**src/rtl/mem_arbiter.sv**
```systemverilog
// Two-requester memory arbiter: Dcache has priority, Icache has a starvation override.
// Accepted load tags are recorded in an owner table so returns route back to the issuer.
module mem_arbiter #(
  parameter int unsigned XLEN         = 32,
  parameter int unsigned STARVE_LIMIT = 4
) (
  input  logic            clock,
  input  logic            reset,
  input  logic [1:0]      Icache2mem_command,
  input  logic [XLEN-1:0] Icache2mem_addr,
  input  logic [1:0]      Dcache2mem_command,
  input  logic [XLEN-1:0] Dcache2mem_addr,
  input  logic [63:0]     Dcache2mem_data,
  input  logic [3:0]      mem2proc_response,
  input  logic [63:0]     mem2proc_data,
  input  logic [3:0]      mem2proc_tag,
  output logic [1:0]      proc2mem_command,
  output logic [XLEN-1:0] proc2mem_addr,
  output logic [63:0]     proc2mem_data,
  output logic [3:0]      Imem2proc_response,
  output logic [63:0]     Imem2proc_data,
  output logic [3:0]      Imem2proc_tag,
  output logic [3:0]      Dmem2proc_response,
  output logic [63:0]     Dmem2proc_data,
  output logic [3:0]      Dmem2proc_tag,
  output logic            grant_dcache,
  output logic            orphan_tag
);

  localparam logic [1:0] BusNone = 2'd0;
  localparam logic [1:0] BusLoad = 2'd1;
  localparam logic [2:0] Limit   = 3'(STARVE_LIMIT);

  logic [2:0]  starve_q, starve_d;
  // Bit 0 is never set: tag 0 means "no tag".
  logic [15:0] valid_q, valid_d;
  logic [15:0] owner_q, owner_d;  // 0 = Icache, 1 = Dcache

  logic i_act, d_act, grant_i, grant_d;
  logic ret_hit, ret_owner;

  // Arbitration: Dcache first unless Icache has lost Limit cycles in a row.
  always_comb begin
    i_act   = !reset && (Icache2mem_command != BusNone);
    d_act   = !reset && (Dcache2mem_command != BusNone);
    grant_i = i_act && (!d_act || (starve_q == Limit));
    grant_d = d_act && !grant_i;
  end

  // Drive the memory bus from the winner and forward the accept tag to it alone.
  always_comb begin
    proc2mem_command   = BusNone;
    proc2mem_addr      = '0;
    proc2mem_data      = '0;
    Imem2proc_response = '0;
    Dmem2proc_response = '0;
    grant_dcache       = grant_d;
    if (grant_d) begin
      proc2mem_command   = Dcache2mem_command;
      proc2mem_addr      = Dcache2mem_addr;
      proc2mem_data      = Dcache2mem_data;
      Dmem2proc_response = mem2proc_response;
    end else if (grant_i) begin
      proc2mem_command   = Icache2mem_command;
      proc2mem_addr      = Icache2mem_addr;
      Imem2proc_response = mem2proc_response;
    end
  end

  // Route returned data to the recorded owner; unknown tags are flagged as orphans.
  always_comb begin
    ret_hit        = !reset && (mem2proc_tag != 4'd0) && valid_q[mem2proc_tag];
    ret_owner      = owner_q[mem2proc_tag];
    orphan_tag     = !reset && (mem2proc_tag != 4'd0) && !valid_q[mem2proc_tag];
    Imem2proc_tag  = '0;
    Imem2proc_data = '0;
    Dmem2proc_tag  = '0;
    Dmem2proc_data = '0;
    if (ret_hit && !ret_owner) begin
      Imem2proc_tag  = mem2proc_tag;
      Imem2proc_data = mem2proc_data;
    end
    if (ret_hit && ret_owner) begin
      Dmem2proc_tag  = mem2proc_tag;
      Dmem2proc_data = mem2proc_data;
    end
  end

  // Next state: starvation count and owner table (allocation applied after the
  // return clear so a same-cycle re-accept of the same tag keeps the entry).
  always_comb begin
    if (i_act && !grant_i) begin
      starve_d = (starve_q >= Limit) ? starve_q : starve_q + 3'd1;
    end else begin
      starve_d = 3'd0;
    end
    valid_d = valid_q;
    owner_d = owner_q;
    if (ret_hit) begin
      valid_d[mem2proc_tag] = 1'b0;
    end
    if ((proc2mem_command == BusLoad) && (mem2proc_response != 4'd0)) begin
      valid_d[mem2proc_response] = 1'b1;
      owner_d[mem2proc_response] = grant_d;
    end
  end

  // State registers with synchronous reset.
  always_ff @(posedge clock) begin
    if (reset) begin
      starve_q <= 3'd0;
      valid_q  <= '0;
      owner_q  <= '0;
    end else begin
      starve_q <= starve_d;
      valid_q  <= valid_d;
      owner_q  <= owner_d;
    end
  end

endmodule

```
**config.mk**
```make
export PLATFORM = ihp-sg13g2
export DESIGN_NAME = mem_arbiter
export DESIGN_NICKNAME = d
export VERILOG_FILES = /design/src/rtl/mem_arbiter.sv
export SDC_FILE = /design/constraint.sdc
export NUM_CORES = 1
export LEC_CHECK = 0
export ABC_AREA = 1
export BUFFER_PORTS_ARGS = -buffer_cell sg13g2_buf_2
export CORE_MARGIN = 20
export CORE_UTILIZATION = 39
export CTS_BUF_LIST = sg13g2_buf_8
export DETAILED_ROUTE_END_ITERATION = 6
export PLACE_DENSITY = 0.84
export REMOVE_ABC_BUFFERS = 1
export SLEW_MARGIN = 25
export SYNTH_ARGS = -nofsm -noshare
export SYNTH_HDL_FRONTEND = slang
export SYNTH_SLANG_ARGS = --single-unit
```
**constraint.sdc**
```tcl
create_clock -name clock -period 1.7 [get_ports clock]
set_input_delay 0.17 -clock clock [delete_from_list [all_inputs] [get_ports clock]]
set_output_delay 0.17 -clock clock [all_outputs]
set_load 0.01 [all_outputs]
```
# Yosys cells after proc, flatten, opt, wreduce, memory -nomap -nowiden
# Cells that the tools add are included.
# word_totals
reg_bits,35
inputBits,206
output_inout_bits,244
word_cells,62
# classes
addsub,1
n_lt_le_gt_ge,5
n_eq_ne,2
n_mux,23
bitwise,4
n_reduce_logical,24
# ops
op,count
64-bit two-way mux,3
32-bit two-way mux,2
16-bit two-way mux,2
4-bit two-way mux,5
16-bit bitwise AND,1
16-bit bitwise mux,1
16-bit NOT,1
16-bit bitwise OR,1
1-bit logical AND,13
4-bit by 5-bit < comparator with 1-bit output (second input constant),2
1-bit binary-select mux with 4-bit select,2
1-bit demux with 4-bit select,2
4-bit by 1-bit greater-or-equal comparator with 1-bit output (second input constant),2
4-bit nonzero test,2
1-bit zero test,5
1-bit two-way mux,4
2-bit two-way mux,2
2-bit nonzero test,2
3-bit by 1-bit adder with 3-bit output (second input constant),1
3-bit == test (second input constant),1
3-bit greater-or-equal comparator (second input constant),1
2-bit by 1-bit == test with 1-bit output (second input constant),1
2-bit OR reduction,1
1-bit logical OR,1
1-bit NOT,1

# Longest topological paths before layout
# Gate-level depths: netlist of the first run.
# logic_depth
ltp_word,11
depth_mapped,14
depth_no_buf,12

# Least setup slack after synthesis of the first run
# No wires, ideal clock.
# synth_path
path_type,input to output
start,input port mem2proc_tag[1]
end,output port Dmem2proc_data[43]
arrival_ns,1.111
path_slack_ns,0.419
cell_stages,14
path_buffers,4
path_cell_list,nor2_2 buf_8 nand2_1 o21ai_1 nor2_1 nor2_1 nor2_1 nand2_2 nand2_2 or2_1 buf_4 buf_8 buf_8 nor2_1
# synth_via
elab_chain_len,5
# synth_lines
item,line_no,rtl
start: declaration,16,"input logic [3:0] mem2proc_tag,"
1-bit binary-select mux with 4-bit select or 4-bit nonzero test (tied branches),72,ret_hit = !reset && (mem2proc_tag != 4'd0) && valid_q[mem2proc_tag];
1-bit two-way mux (implied by the code) or 1-bit logical AND (tied branches),72,
1-bit logical AND,72,
1-bit logical AND (*),83,if (ret_hit && ret_owner) begin
64-bit two-way mux (*),83,
end: declaration,24,"output logic [63:0] Dmem2proc_data,"
# Every way passes the cells marked *; elsewhere a longest branch is shown, timed or not. The select of a mux whose other input is x is not followed.

# Worst setup path in the final report of the first run
# layout_path
start,input port mem2proc_tag[0]
end,output port Imem2proc_data[29]
# layout_via
elab_chain_len,5
# layout_lines
item,line_no,rtl
1-bit binary-select mux with 4-bit select (tied with other cells),72,
1-bit two-way mux (implied by the code) (tied with other cells),72,
1-bit logical AND or 1-bit zero test (tied branches),"72, 79",
1-bit logical AND (*),79,if (ret_hit && !ret_owner) begin
64-bit two-way mux (*),79,
end: declaration,21,"output logic [63:0] Imem2proc_data,"
# Marks and branches as above.

==> summary.md, run 1 <==
| Metric | Value |
|---|---|
| Grt total ovfl | 0 |
| Boundary Pins | 450 |
| Port Buffers | 449 |
| Synthesis-stage register bit count | 33 |
| CTS Buffer Depth | 2 |
| Vias per cell | around 4.7 |
| TritonCTS Sinks | 33 |
| Die Y-Extent | 172 um |
| PD cells | 203 nW/um2 |
| Worst hold path cell count | 2 |
| CP Capture Type | output port |
| Combinational share of power | 0.273 |
| CTS buffer count | 9 |
| Die ar. | ~30000 um2 |
| First-pass GRT wire length | 43300 um |
| Final Hold Viols | 0 |
| Maxcap violations | 0 |
| Unique cell type count in the Yosys netlist | 28 |
| CP max-delay cell | buf_2 |
| Layout area overhead | 69.8% |
| First DRT Iteration DRCs | 315 |
| Most frequent cells in the layout | buf_2 (466), nor2_1 (179), inv_1 (133), nand2_1 (85), nor2b_1 (70) |
| Critical path buffers and inverters | 7 |
| Cells after Synth | 680 |
| HP Class | flip-flop to flip-flop |
| Synth top area share | 0.238 |
| Initial Util | 0.402 |
| Top area cells in the synthesized netlist | dfrbpq_1 (24%), nor2_1 (19%), inv_1 (10%), nor2b_1 (9.4%), nand2_1 (9.1%) |
| Startpoint Class | input port |
| Area of the core | ~17000 um2 |
| Clock Skew | 0.00294 ns |
| Worst path most repeated cell | buf_2 |
| Detailed placement HPWL | 29300 um |
| Clock period minus worst slack | 1.59 ns |
| RSZ-0062 raised after global routing | false |
| Synth area leader | dfrbpq_1 |
| Biggest cell delay along the critical path | between 0.1 and 0.15 ns |
| Routed wire length | about 32000 um |
| Worst path depth | 15 |
| Detailed Routing Iterations Pass 1 | 5 |
| Slew HR | 0.881 |
| Diode count | 0 |
| Share of layout cells above drive strength 1 | 0.427 |
| Worst r2r path cells | 12 |
| Final slew viol count | 0 |
| Max Fclk | 0.628 GHz |
| Die Wd | 172 um |
| Critical path's top delay family | buffers and inverters |
| Num rows | 34 |
| Post-Syn Area per Cell | 9.98 um2 |
| Pins over their fanout limit | 0 |
| Vias post-DR | ~5700 |
| Worst Path Required | between 1.5 and 2 ns |
| Final period util | 0.936 |
| Drt drc | 0 |
| FILL cells | 915 |
| Vias in the first global route | approximately 5500 |
| Commonest non-fill, non-tap cell in the layout | buf_2 |
| Outcome | finished clean |
| RePlAce Congestion | 0.764 |
| Worst-Margin Slew | 0.298 ns |
| Class of the most critical setup path | input port to output port |
| Reg power frac | 0.458 |
| CP Cell Sequence | buf_2 > inv_4 > nor2_2 > buf_2 > a21oi_1 > a21oi_1 > nor2_1 > nand2_2 > nand2_2 > nand2b_2 > buf_8 > buf_2 > buf_2 > nor2_1 > buf_2 |
| Tapcell count | 0 |
| Sw Pwr | ~560 uW |
| CTS H-tree lvls | 3 |
| Crit path DAT | 1.42 ns |
| CP max FO | 8 |
| GRT Util Overall | 0.137 |
| Setup ws final | 0.109 ns |
| Largest net degree at the start of global routing | 9 |
| Reg clk slew, reported paths | 0.03 ns |
| Root buf cell | buf_8 |
| WL/cell | about 27 um |
| CTS tree | built |
| Layout net count | 1413 |
| Final ANT Viol Nets | 0 |
| Initial antenna violation count | 0 |
| Switching portion of total power | 0.239 |
| Pwr Total | 2340 uW |
| Max IR drop VDD | 4690 uV |
| Int Power | 1780 uW |
| CTS Hold Bufs | 0 |
| Later-pin clock latency in the skew report | 0.17 ns |
| Clk pwr share | 0.268 |
| Netlist Area Pre-Place | 6790 um2 |
| P_leak | roughly 0.42 uW |
| Ys Warns | 1 |
| Sequential share of the synthesized area | 0.238 |
| Final setup violation count | 0 |
| Place WS | 0.00109 ns |
[Yosys cell counts (all sizes together)]
cell    count
inv       130
nand2b      8
buf        40
nor2      187
or2         1
nor3        2
a22oi       9
a21oi      27
nand4       5
nor4        1
nand2      92
xor2        1
a21o        1
nand3      12
dfrbpq     33
o21ai      51
nor2b      79
tiehi       1
[area by class of cell]
cell class / instances / area [um2] / area share
inverter: 130 / 719 / 0.0623
clock inverter: 7 / 38.1 / 0.00331
timing repair buffer: 524 / 4730 / 0.411
tie: 33 / 240 / 0.0208
multi-input combinational: 476 / 3970 / 0.344
sequential: 33 / 1620 / 0.140
clock buffer: 9 / 212 / 0.0184
[repair_timing]
action	CTS	global route
setup buffers	0	4
pin swaps	0	2
setup endpoints to repair	1	105
gates resized for setup	1	26
hold endpoints to repair	0	0
[state kept, by name, summed over array words and instances, names as in the netlist]
register / cells
owner_q: 15
valid_q: 15
starve_q: 3
[cells by family after synthesis]
group | synth area share
AND/OR/NAND/NOR | 0.458
buffers and inverters | 0.180
AO/OA/AOI/OAI | 0.121
flip-flops | 0.238
XOR/XNOR | 0.00214
other | 0.00107
[metrics by stage]
step	instance area (um2)	setup TNS [ns]	hold slack, ns	std cells	util
floorplan	6520	-91.27	0.223	672	-
global placement	11100	0	0.291	1190	0.659
detailed placement	11100	0	0.292	1192	0.660
CTS	11400	0	0.298	1208	0.675
global route	11500	0	0.310	1212	0.682
finish	11500	0	0.298	1212	0.682
[worst register-to-register path, stage by stage, from the launching register on]
cell	delay, ns
dfrbpq_1	0.20
nor2_2	0.07
nand2_2	0.06
nand2_2	0.05
nand2_2	0.08
nand2_1	0.05
nor2b_1	0.06
nor2b_2	0.11
nand2_1	0.12
nor3_2	0.16
buf_4	0.16
nand2_1	0.08
a21oi_1	0.10
[power by group through the flow]
stage,logic (uW),clock network (uW),registers (uW)
CTS,628,636,1070
floorplan,260,0,1080
global route,691,669,1070
finish,639,628,1070
global placement,618,0,1080
detailed placement,626,0,1080
[layer usage]
metal / track usage / up-vias / routed length (um)
Metal5: 0.00487 / - / 350
Metal4: 0.00547 / 16 / 886
Metal3: 0.268 / 137 / 18300
Metal2: 0.269 / 2531 / 12700
Metal1: - / 3059 / -
[path summary, 6_finish.rpt]
kind / start / endpoint / slack [ns]
hold / removal: owner_q[8]$_SDFFE_PP0P_ / owner_q[8]$_SDFFE_PP0P_ / 0.30
setup reg to reg: starve_q[0]$_SDFFE_PP0N_ / valid_q[10]$_SDFF_PP0_ / 0.28
hold reg to reg: owner_q[8]$_SDFFE_PP0P_ / owner_q[8]$_SDFFE_PP0P_ / 0.30
setup / recovery: mem2proc_tag[0] / Imem2proc_data[29] / 0.11
Power figures use the tool's default switching activity.
==> run 2, diff against run 1 <==
--- a/config.mk
+++ b/config.mk
@@ -13,3 +13,3 @@
 export DETAILED_ROUTE_END_ITERATION = 6
-export PLACE_DENSITY = 0.84
+export PLACE_DENSITY = 0.95
 export REMOVE_ABC_BUFFERS = 1
==> constraint.sdc (replaced) <==
create_clock -name clock -period 1.7 [get_ports clock]
set_input_delay 0.085 -clock clock [delete_from_list [all_inputs] [get_ports clock]]
set_output_delay 0.085 -clock clock [all_outputs]
set_load 0.01 [all_outputs]
==> run 2 against run 1 <==
Effect of this change: cell count shrank 0.66%; count of clock-buffer cells in the layout is the same; sequential share of layout area grew 0.15 points; clock skew shrank 0.00056 ns; critical path type unchanged; largest power group unchanged.
==> summary.md, run 2 (synthesized netlist as in run 1, its figures left out) <==
| Metric | Value |
|---|---|
| Crit path from | mem2proc_tag[1] |
| First DRT Iteration DRCs | 454 |
| Max Fclk | 0.629 GHz |
| CTS Hold Bufs | 0 |
| CP Capture Type | output port |
| Die Wd | 172 um |
| Area of the core | ~17000 um2 |
| CTS Buffer Depth | 2 |
| Layout net count | 1405 |
| Largest net degree at the start of global routing | 9 |
| Vias per cell | 4.93 |
| Sw Pwr | between 500 and 600 uW |
| Placed inst area | ~11000 um2 |
| Max IR drop VDD | between 4000 and 5000 uV |
| Final Hold Viols | 0 |
| CTS tree | built |
| Port Buffers | 449 |
| Final Util | 0.675 |
| CTS H-tree lvls | 3 |
| WL/cell | 27.8 um |
| TritonCTS Sinks | 33 |
| GRT Util Overall | 0.145 |
| Worst r2r path cells | 12 |
| Vias in the first global route | 5621 |
| Combinational share of power | 0.275 |
| Final setup violation count | 0 |
| Layout area overhead | 68.1% |
| PD cells | 206 nW/um2 |
| P_leak | ~0.44 uW |
| Class of the most critical setup path | input port to output port |
| Final period util | 0.935 |
| RSZ-0062 raised after global routing | false |
| Routed wire length | 33500 um |
| Slew HR | 0.853 |
| Switching portion of total power | 0.243 |
| Num rows | 34 |
| Top Registers | owner_q: 15 flops, valid_q: 15 flops, starve_q: 3 flops |
| Detailed Routing Iterations Pass 1 | 4 |
| Most frequent cells in the layout | buf_2 (459), nor2_1 (181), inv_1 (132), nand2_1 (85), nor2b_1 (70) |
| Int Power | ~1800 uW |
| Startpoint Class | input port |
| Post-route design area | 11400 um2 |
| Share of layout cells above drive strength 1 | 0.417 |
| Post CTS Setup Buffer Count | 0 |
| Worst-Margin Slew | 0.369 ns |
| Diode count | 0 |
| # resized after CTS | 0 |
| Die Y-Extent | around 170 um |
| Clock Skew | 0.00238 ns |
| Crit path DAT | 1.50 ns |
| Die ar. | 29600 um2 |
| Grt total ovfl | 0 |
| HP Class | input port to flip-flop |
| Pwr Total | 2350 uW |
| FF-to-FF End | owner_q[14]$_SDFFE_PP0P_ |
| Total negative setup slack | 0 ns |
| Clock period minus worst slack | 1.59 ns |
| Critical path destination | Dmem2proc_data[35] |
| Worst hold slack | 0.119 ns |
| CP max FO | 8 |
| Reg clk slew, reported paths | approximately 0.03 ns |
| R2r startpoint | starve_q[0]$_SDFFE_PP0N_ |
| Vias post-DR | 5930 |
| RePlAce Congestion | 0.754 |
| Tapcell count | 0 |
| Initial Util | 0.402 |
| Final slew viol count | 0 |
| Reg power frac | 0.456 |
| Later-pin clock latency in the skew report | roughly 0.17 ns |
| Final ANT Viol Nets | 0 |
| First-pass GRT wire length | between 40000 and 50000 um |
| CTS buffer count | 9 |
| Pins over their fanout limit | 0 |
| Worst Path Required | 1.62 ns |
| Drt drc | 0 |
| Initial antenna violation count | 0 |
| Outcome | finished clean |
| Commonest non-fill, non-tap cell in the layout | buf_2 |
| Maxcap violations | 0 |
| Reg2Reg Setup Slack | approximately 0.24 ns |
| Detailed placement HPWL | 30300 um |
| Boundary Pins | 450 |
| Root buf cell | buf_8 |
| Clk pwr share | 0.269 |
[run 2: cell types whose count changed in the layout (fill, tap and decap cells not counted), moves of 2 or more]
| cell | delta |
|---|---|
| nor2_2 | -2 |
| buf_4 | -7 |
| buf_1 | +5 |
| buf_2 | -7 |
| nor2_1 | +2 |
[run 2: worst min-delay path by stage]
stage,cells past startpoint,slack (ns),startpoint,end
after global placement,2,0.29,owner_q[8]$_SDFFE_PP0P_,owner_q[8]$_SDFFE_PP0P_
final,2,0.12,reset,valid_q[13]$_SDFF_PP0_
after global routing,2,0.11,reset,valid_q[13]$_SDFF_PP0_
after detailed placement,2,0.29,reset,valid_q[13]$_SDFF_PP0_
after floorplan,1,0.14,reset,valid_q[10]$_SDFF_PP0_
after CTS,2,0.11,reset,valid_q[13]$_SDFF_PP0_
[run 2: per-stage QoR]
| stage | worst slack (ns) | instances |
|---|---|---|
| after floorplan | -0.882 | 672 |
| after global placement | 0.225 | 1186 |
| after detailed placement | 0.0945 | 1188 |
| after CTS | 0.0639 | 1204 |
| after global routing | 0.00243 | 1204 |
| final | 0.111 | 1204 |
[run 2: area by class of cell]
class | instances | area (um2)
timing repair buffer | 516 | 4630
sequential | 33 | 1620
clock buffer | 9 | 212
fill | 878 | 5500
multi-input combinational | 476 | 3950
tie | 33 | 240
clock inverter | 7 | 38.1
inverter | 130 | 720
[run 2: power groups by stage]
stage / clock [uW] / combinational [uW] / sequential, uW
after CTS: 642 / 638 / 1070
after detailed placement: 0 / 636 / 1080
after global routing: 674 / 702 / 1070
after global placement: 0 / 616 / 1080
after floorplan: 0 / 260 / 1080
final: 632 / 647 / 1070
[run 2: worst max-delay path: stages]
cell     delay, ns
buf_2         0.09
inv_2         0.05
nor2_1        0.08
buf_1         0.17
a22oi_1       0.10
a21oi_1       0.10
nor2_1        0.06
nand2_2       0.04
nand2_2       0.06
or2_2         0.18
buf_8         0.10
buf_8         0.07
buf_1         0.13
nor2_1        0.09
buf_2         0.10
[run 2: metal layers]
layer | wire length [um] | vias to the layer above | part of all wire | global-route usage
Metal2 | 13800 | 2624 | 0.41 | 0.314
Metal5 | 183 | - | 0.0055 | 0.00207
Metal1 | - | 3051 | - | -
Metal3 | 18000 | 243 | 0.54 | 0.261
Metal4 | 1490 | 12 | 0.045 | 0.00876
==> run 3, diff against run 2 <==
ABC_AREA = unset   (was 1)
CORE_UTILIZATION = 42   (was 39)
==> run 3 against run 2 <==
Effect of this change: count of clock-buffer cells in the layout unchanged; clock power decreased by 2%; sequential power about the same; utilization decreased by 0.19 points; combinational power increased by 17%; via count increased by 3.4%; non-clock buffer count increased by 35; setup slack got worse by 0.039 ns; clock skew decreased by 0.00071 ns; global-route usage decreased by 0.26 points.
==> summary.md, run 3 <==
| Metric | Value |
|---|---|
| Outcome | finished clean |
| CP Cell Sequence | buf_2 > buf_8 > buf_8 > mux2_1 > nor3_1 > nor4_2 > a21oi_2 > buf_8 > buf_1 > buf_2 > nor3_1 > buf_2 |
| Top Registers | owner_q: 15 flops, valid_q: 15 flops, starve_q: 3 flops |
| TritonCTS Sinks | 33 |
| Slew HR | 0.885 |
| Critical path buffers and inverters | 7 |
| Netlist Area Pre-Place | 7880 um2 |
| Initial Util | 0.436 |
| Post-Syn Area per Cell | 13.0 um2 |
| Top-count cell post-synth | inv_1 |
| Worst-Margin Slew | 0.288 ns |
| Num rows | 35 |
| GR Layer Usage Metal3 | 0.255 |
| Diode count | 0 |
| Final period util | 0.957 |
| Drt drc | 0 |
| Ys Warns | 1 |
| Layout area overhead | 54.5% |
| Tapcell count | 0 |
| Sequential share of the synthesized area | 0.205 |
| CTS tree | built |
| Boundary Pins | 450 |
| Clock Skew | 0.00167 ns |
| PD cells | 201 nW/um2 |
| Grt peak-use layer | Metal2 |
| Maxcap violations | 0 |
| RSZ-0062 raised after global routing | false |
| Crit path from | mem2proc_tag[0] |
| CTS buffer count | 9 |
| Critical path destination | Dmem2proc_data[5] |
| CP Capture Type | output port |
| Later-pin clock latency in the skew report | 0.17 ns |
| Share of layout cells above drive strength 1 | 0.479 |
| Die Y-Extent | 177 um |
| Port Buffers | 449 |
| Max Fclk | about 0.61 GHz |
| CP max-delay cell | nor4_2 |
| R2r startpoint | starve_q[2]$_SDFFE_PP0N_ |
| Synth Flop Type | dfrbpq_1 |
| Die Wd | 177 um |
| First-pass GRT wire length | 48200 um |
| Cells after Synth | 606 |
| Final slew viol count | 0 |
| Most frequent cells after synthesis | inv_1 (100), nor3_1 (81), and2_1 (73) |
| Initial antenna violation count | 0 |
| Metal4 Use GR | 0.0103 |
| Synthesis-stage register bit count | 33 |
| Metal2 usage | 0.311 |
| P_leak | 0.481 uW |
| Pins over their fanout limit | 0 |
| First DRT Iteration DRCs | 445 |
| Routed wire length | 35200 um |
| FF-to-FF End | owner_q[10]$_SDFFE_PP0P_ |
| Unique cell type count in the Yosys netlist | 30 |
| Critical path's top delay family | buffers and inverters |
| Startpoint Class | input port |
| Synth area leader | dfrbpq_1 |
| Final Util | 0.673 |
| Commonest non-fill, non-tap cell in the layout | buf_2 |
| Final Hold Viols | 0 |
| Class of the most critical setup path | input port to output port |
| Final setup violation count | 0 |
| Vias per cell | 5.39 |
| CTS Buffer Depth | 2 |
| Max IR drop VDD | 3080 uV |
| GRT Util Overall | 0.143 |
| CTS H-tree lvls | 3 |
| Reg2Reg Setup Slack | 0.34 ns |
| Worst Path Required | roughly 1.6 ns |
| Hold Startpoint | reset |
| Largest net degree at the start of global routing | 9 |
| Root buf cell | buf_8 |
| RePlAce Congestion | 0.773 |
| Pwr Total | between 2000 and 2500 uW |
| Final ANT Viol Nets | 0 |
| Reg clk slew, reported paths | 0.03 ns |
| Detailed placement HPWL | approximately 32000 um |
| Biggest cell delay along the critical path | 0.18 ns |
| Vias in the first global route | between 5000 and 6000 |
| Cell Count, Final, Fillers Out | 1138 |
| Clock period minus worst slack | 1.63 ns |
| CTS Hold Bufs | 0 |
| Die ar. | approximately 31000 um2 |
| Synth top area share | 0.205 |
| CP max FO | 8 |
| Worst path depth | 12 |
| Crit path DAT | approximately 1.5 ns |
| Worst r2r path cells | 6 |
| WL/cell | 30.9 um |
| Area of the core | 18100 um2 |
| Grt total ovfl | 0 |
| Top area cells in the synthesized netlist | dfrbpq_1 (21%), nor3_2 (13%), nor3_1 (9.3%), and2_1 (8.4%), inv_1 (6.9%) |
| Placed insts | 1120 |
| Vias post-DR | 6132 |
| Layout net count | 1339 |
| Most frequent cells in the layout | buf_2 (460), inv_1 (107), buf_1 (81), nor3_1 (80), and2_1 (73) |
| HP Class | input port to flip-flop |
| Detailed Routing Iterations Pass 1 | 4 |
==> run 3: cell types whose count changed in the layout (fill, tap and decap cells not counted), sizes merged, moves of 35 or more <==
cell / previous run / this run
and2: 0 / 73
nor2b: 79 / 24
nor2: 187 / 12
buf: 525 / 560
nand2: 92 / 20
nor3: 2 / 142
==> run 3: power breakdown <==
part | switching [uW] | total [uW] | internal [uW]
Clock | 219 | 619 | 400
Sequential | 4.34 | 1070 | 1060
Combinational | 400 | 756 | 356
Total | 624 | 2440 | 1820
==> run 3: logic make-up (layout without fill, tap and decap cells) <==
group,after synthesis,after routing,share of synthesized area
other,1,33,0.000921
muxes,26,26,0.0700
xor gates and xnor gates,1,1,0.00184
AOI/OAI and AO/OA,78,78,0.100
buffers and inverters,168,668,0.216
DFF,33,33,0.205
and+or+nand+nor,299,299,0.406
==> run 3: worst min-delay path by stage <==
| stage | to | depth (start not counted) | slack [ns] |
|---|---|---|---|
| floorplan | valid_q[10]$_SDFF_PP0_ | 1 | 0.14 |
| global placement | starve_q[2]$_SDFFE_PP0N_ | 2 | 0.30 |
| detailed placement | valid_q[13]$_SDFF_PP0_ | 2 | 0.30 |
| CTS | starve_q[1]$_SDFFE_PP0N_ | 4 | 0.19 |
| global route | starve_q[2]$_SDFFE_PP0N_ | 4 | 0.21 |
| finish | starve_q[1]$_SDFFE_PP0N_ | 4 | 0.21 |
==> run 3: per-layer routing <==
| layer | wire (um) | up-vias |
|---|---|---|
| Metal1 | - | 3065 |
| Metal2 | 14700 | 2781 |
| Metal3 | 18600 | 286 |
| Metal4 | 1900 | 0 |
| Metal5 | 0 | - |
==> run 3: stage by stage <==
step                worst slack, ns  hold WS [ns]  area [um2]  TNS [ns]
floorplan                     -2.19         0.138        6960   -357.85
global placement              0.149         0.297       11900         0
detailed placement            0.103         0.305       11900         0
CTS                          0.0661         0.191       12200         0
global route                 0.0120         0.206       12200         0
finish                       0.0725         0.214       12200         0
==> run 3: what timing repair did <==
| item | 4_1_cts | 5_1_grt |
|---|---|---|
| endpoints found under the setup margin | 0 | 6 |
| gates resized for setup | 0 | 1 |
| setup buffers | 0 | 2 |
==> run 3: layout make-up <==
type                    instances  area [um2]
clock inverters                 7        38.1
clock buffers                   9         212
fillers                       838        5920
multi-input cells             404        4560
flip-flops and latches         33        1620
inverters                     101         552
repair buffers                551        4960
tie cells                      33         240
==> run 3: tightest hold or removal path: stages <==
cell and delay (ns):
buf_2 0.09, nor2_1 0.06, nand2_1 0.06, nor2_1 0.04
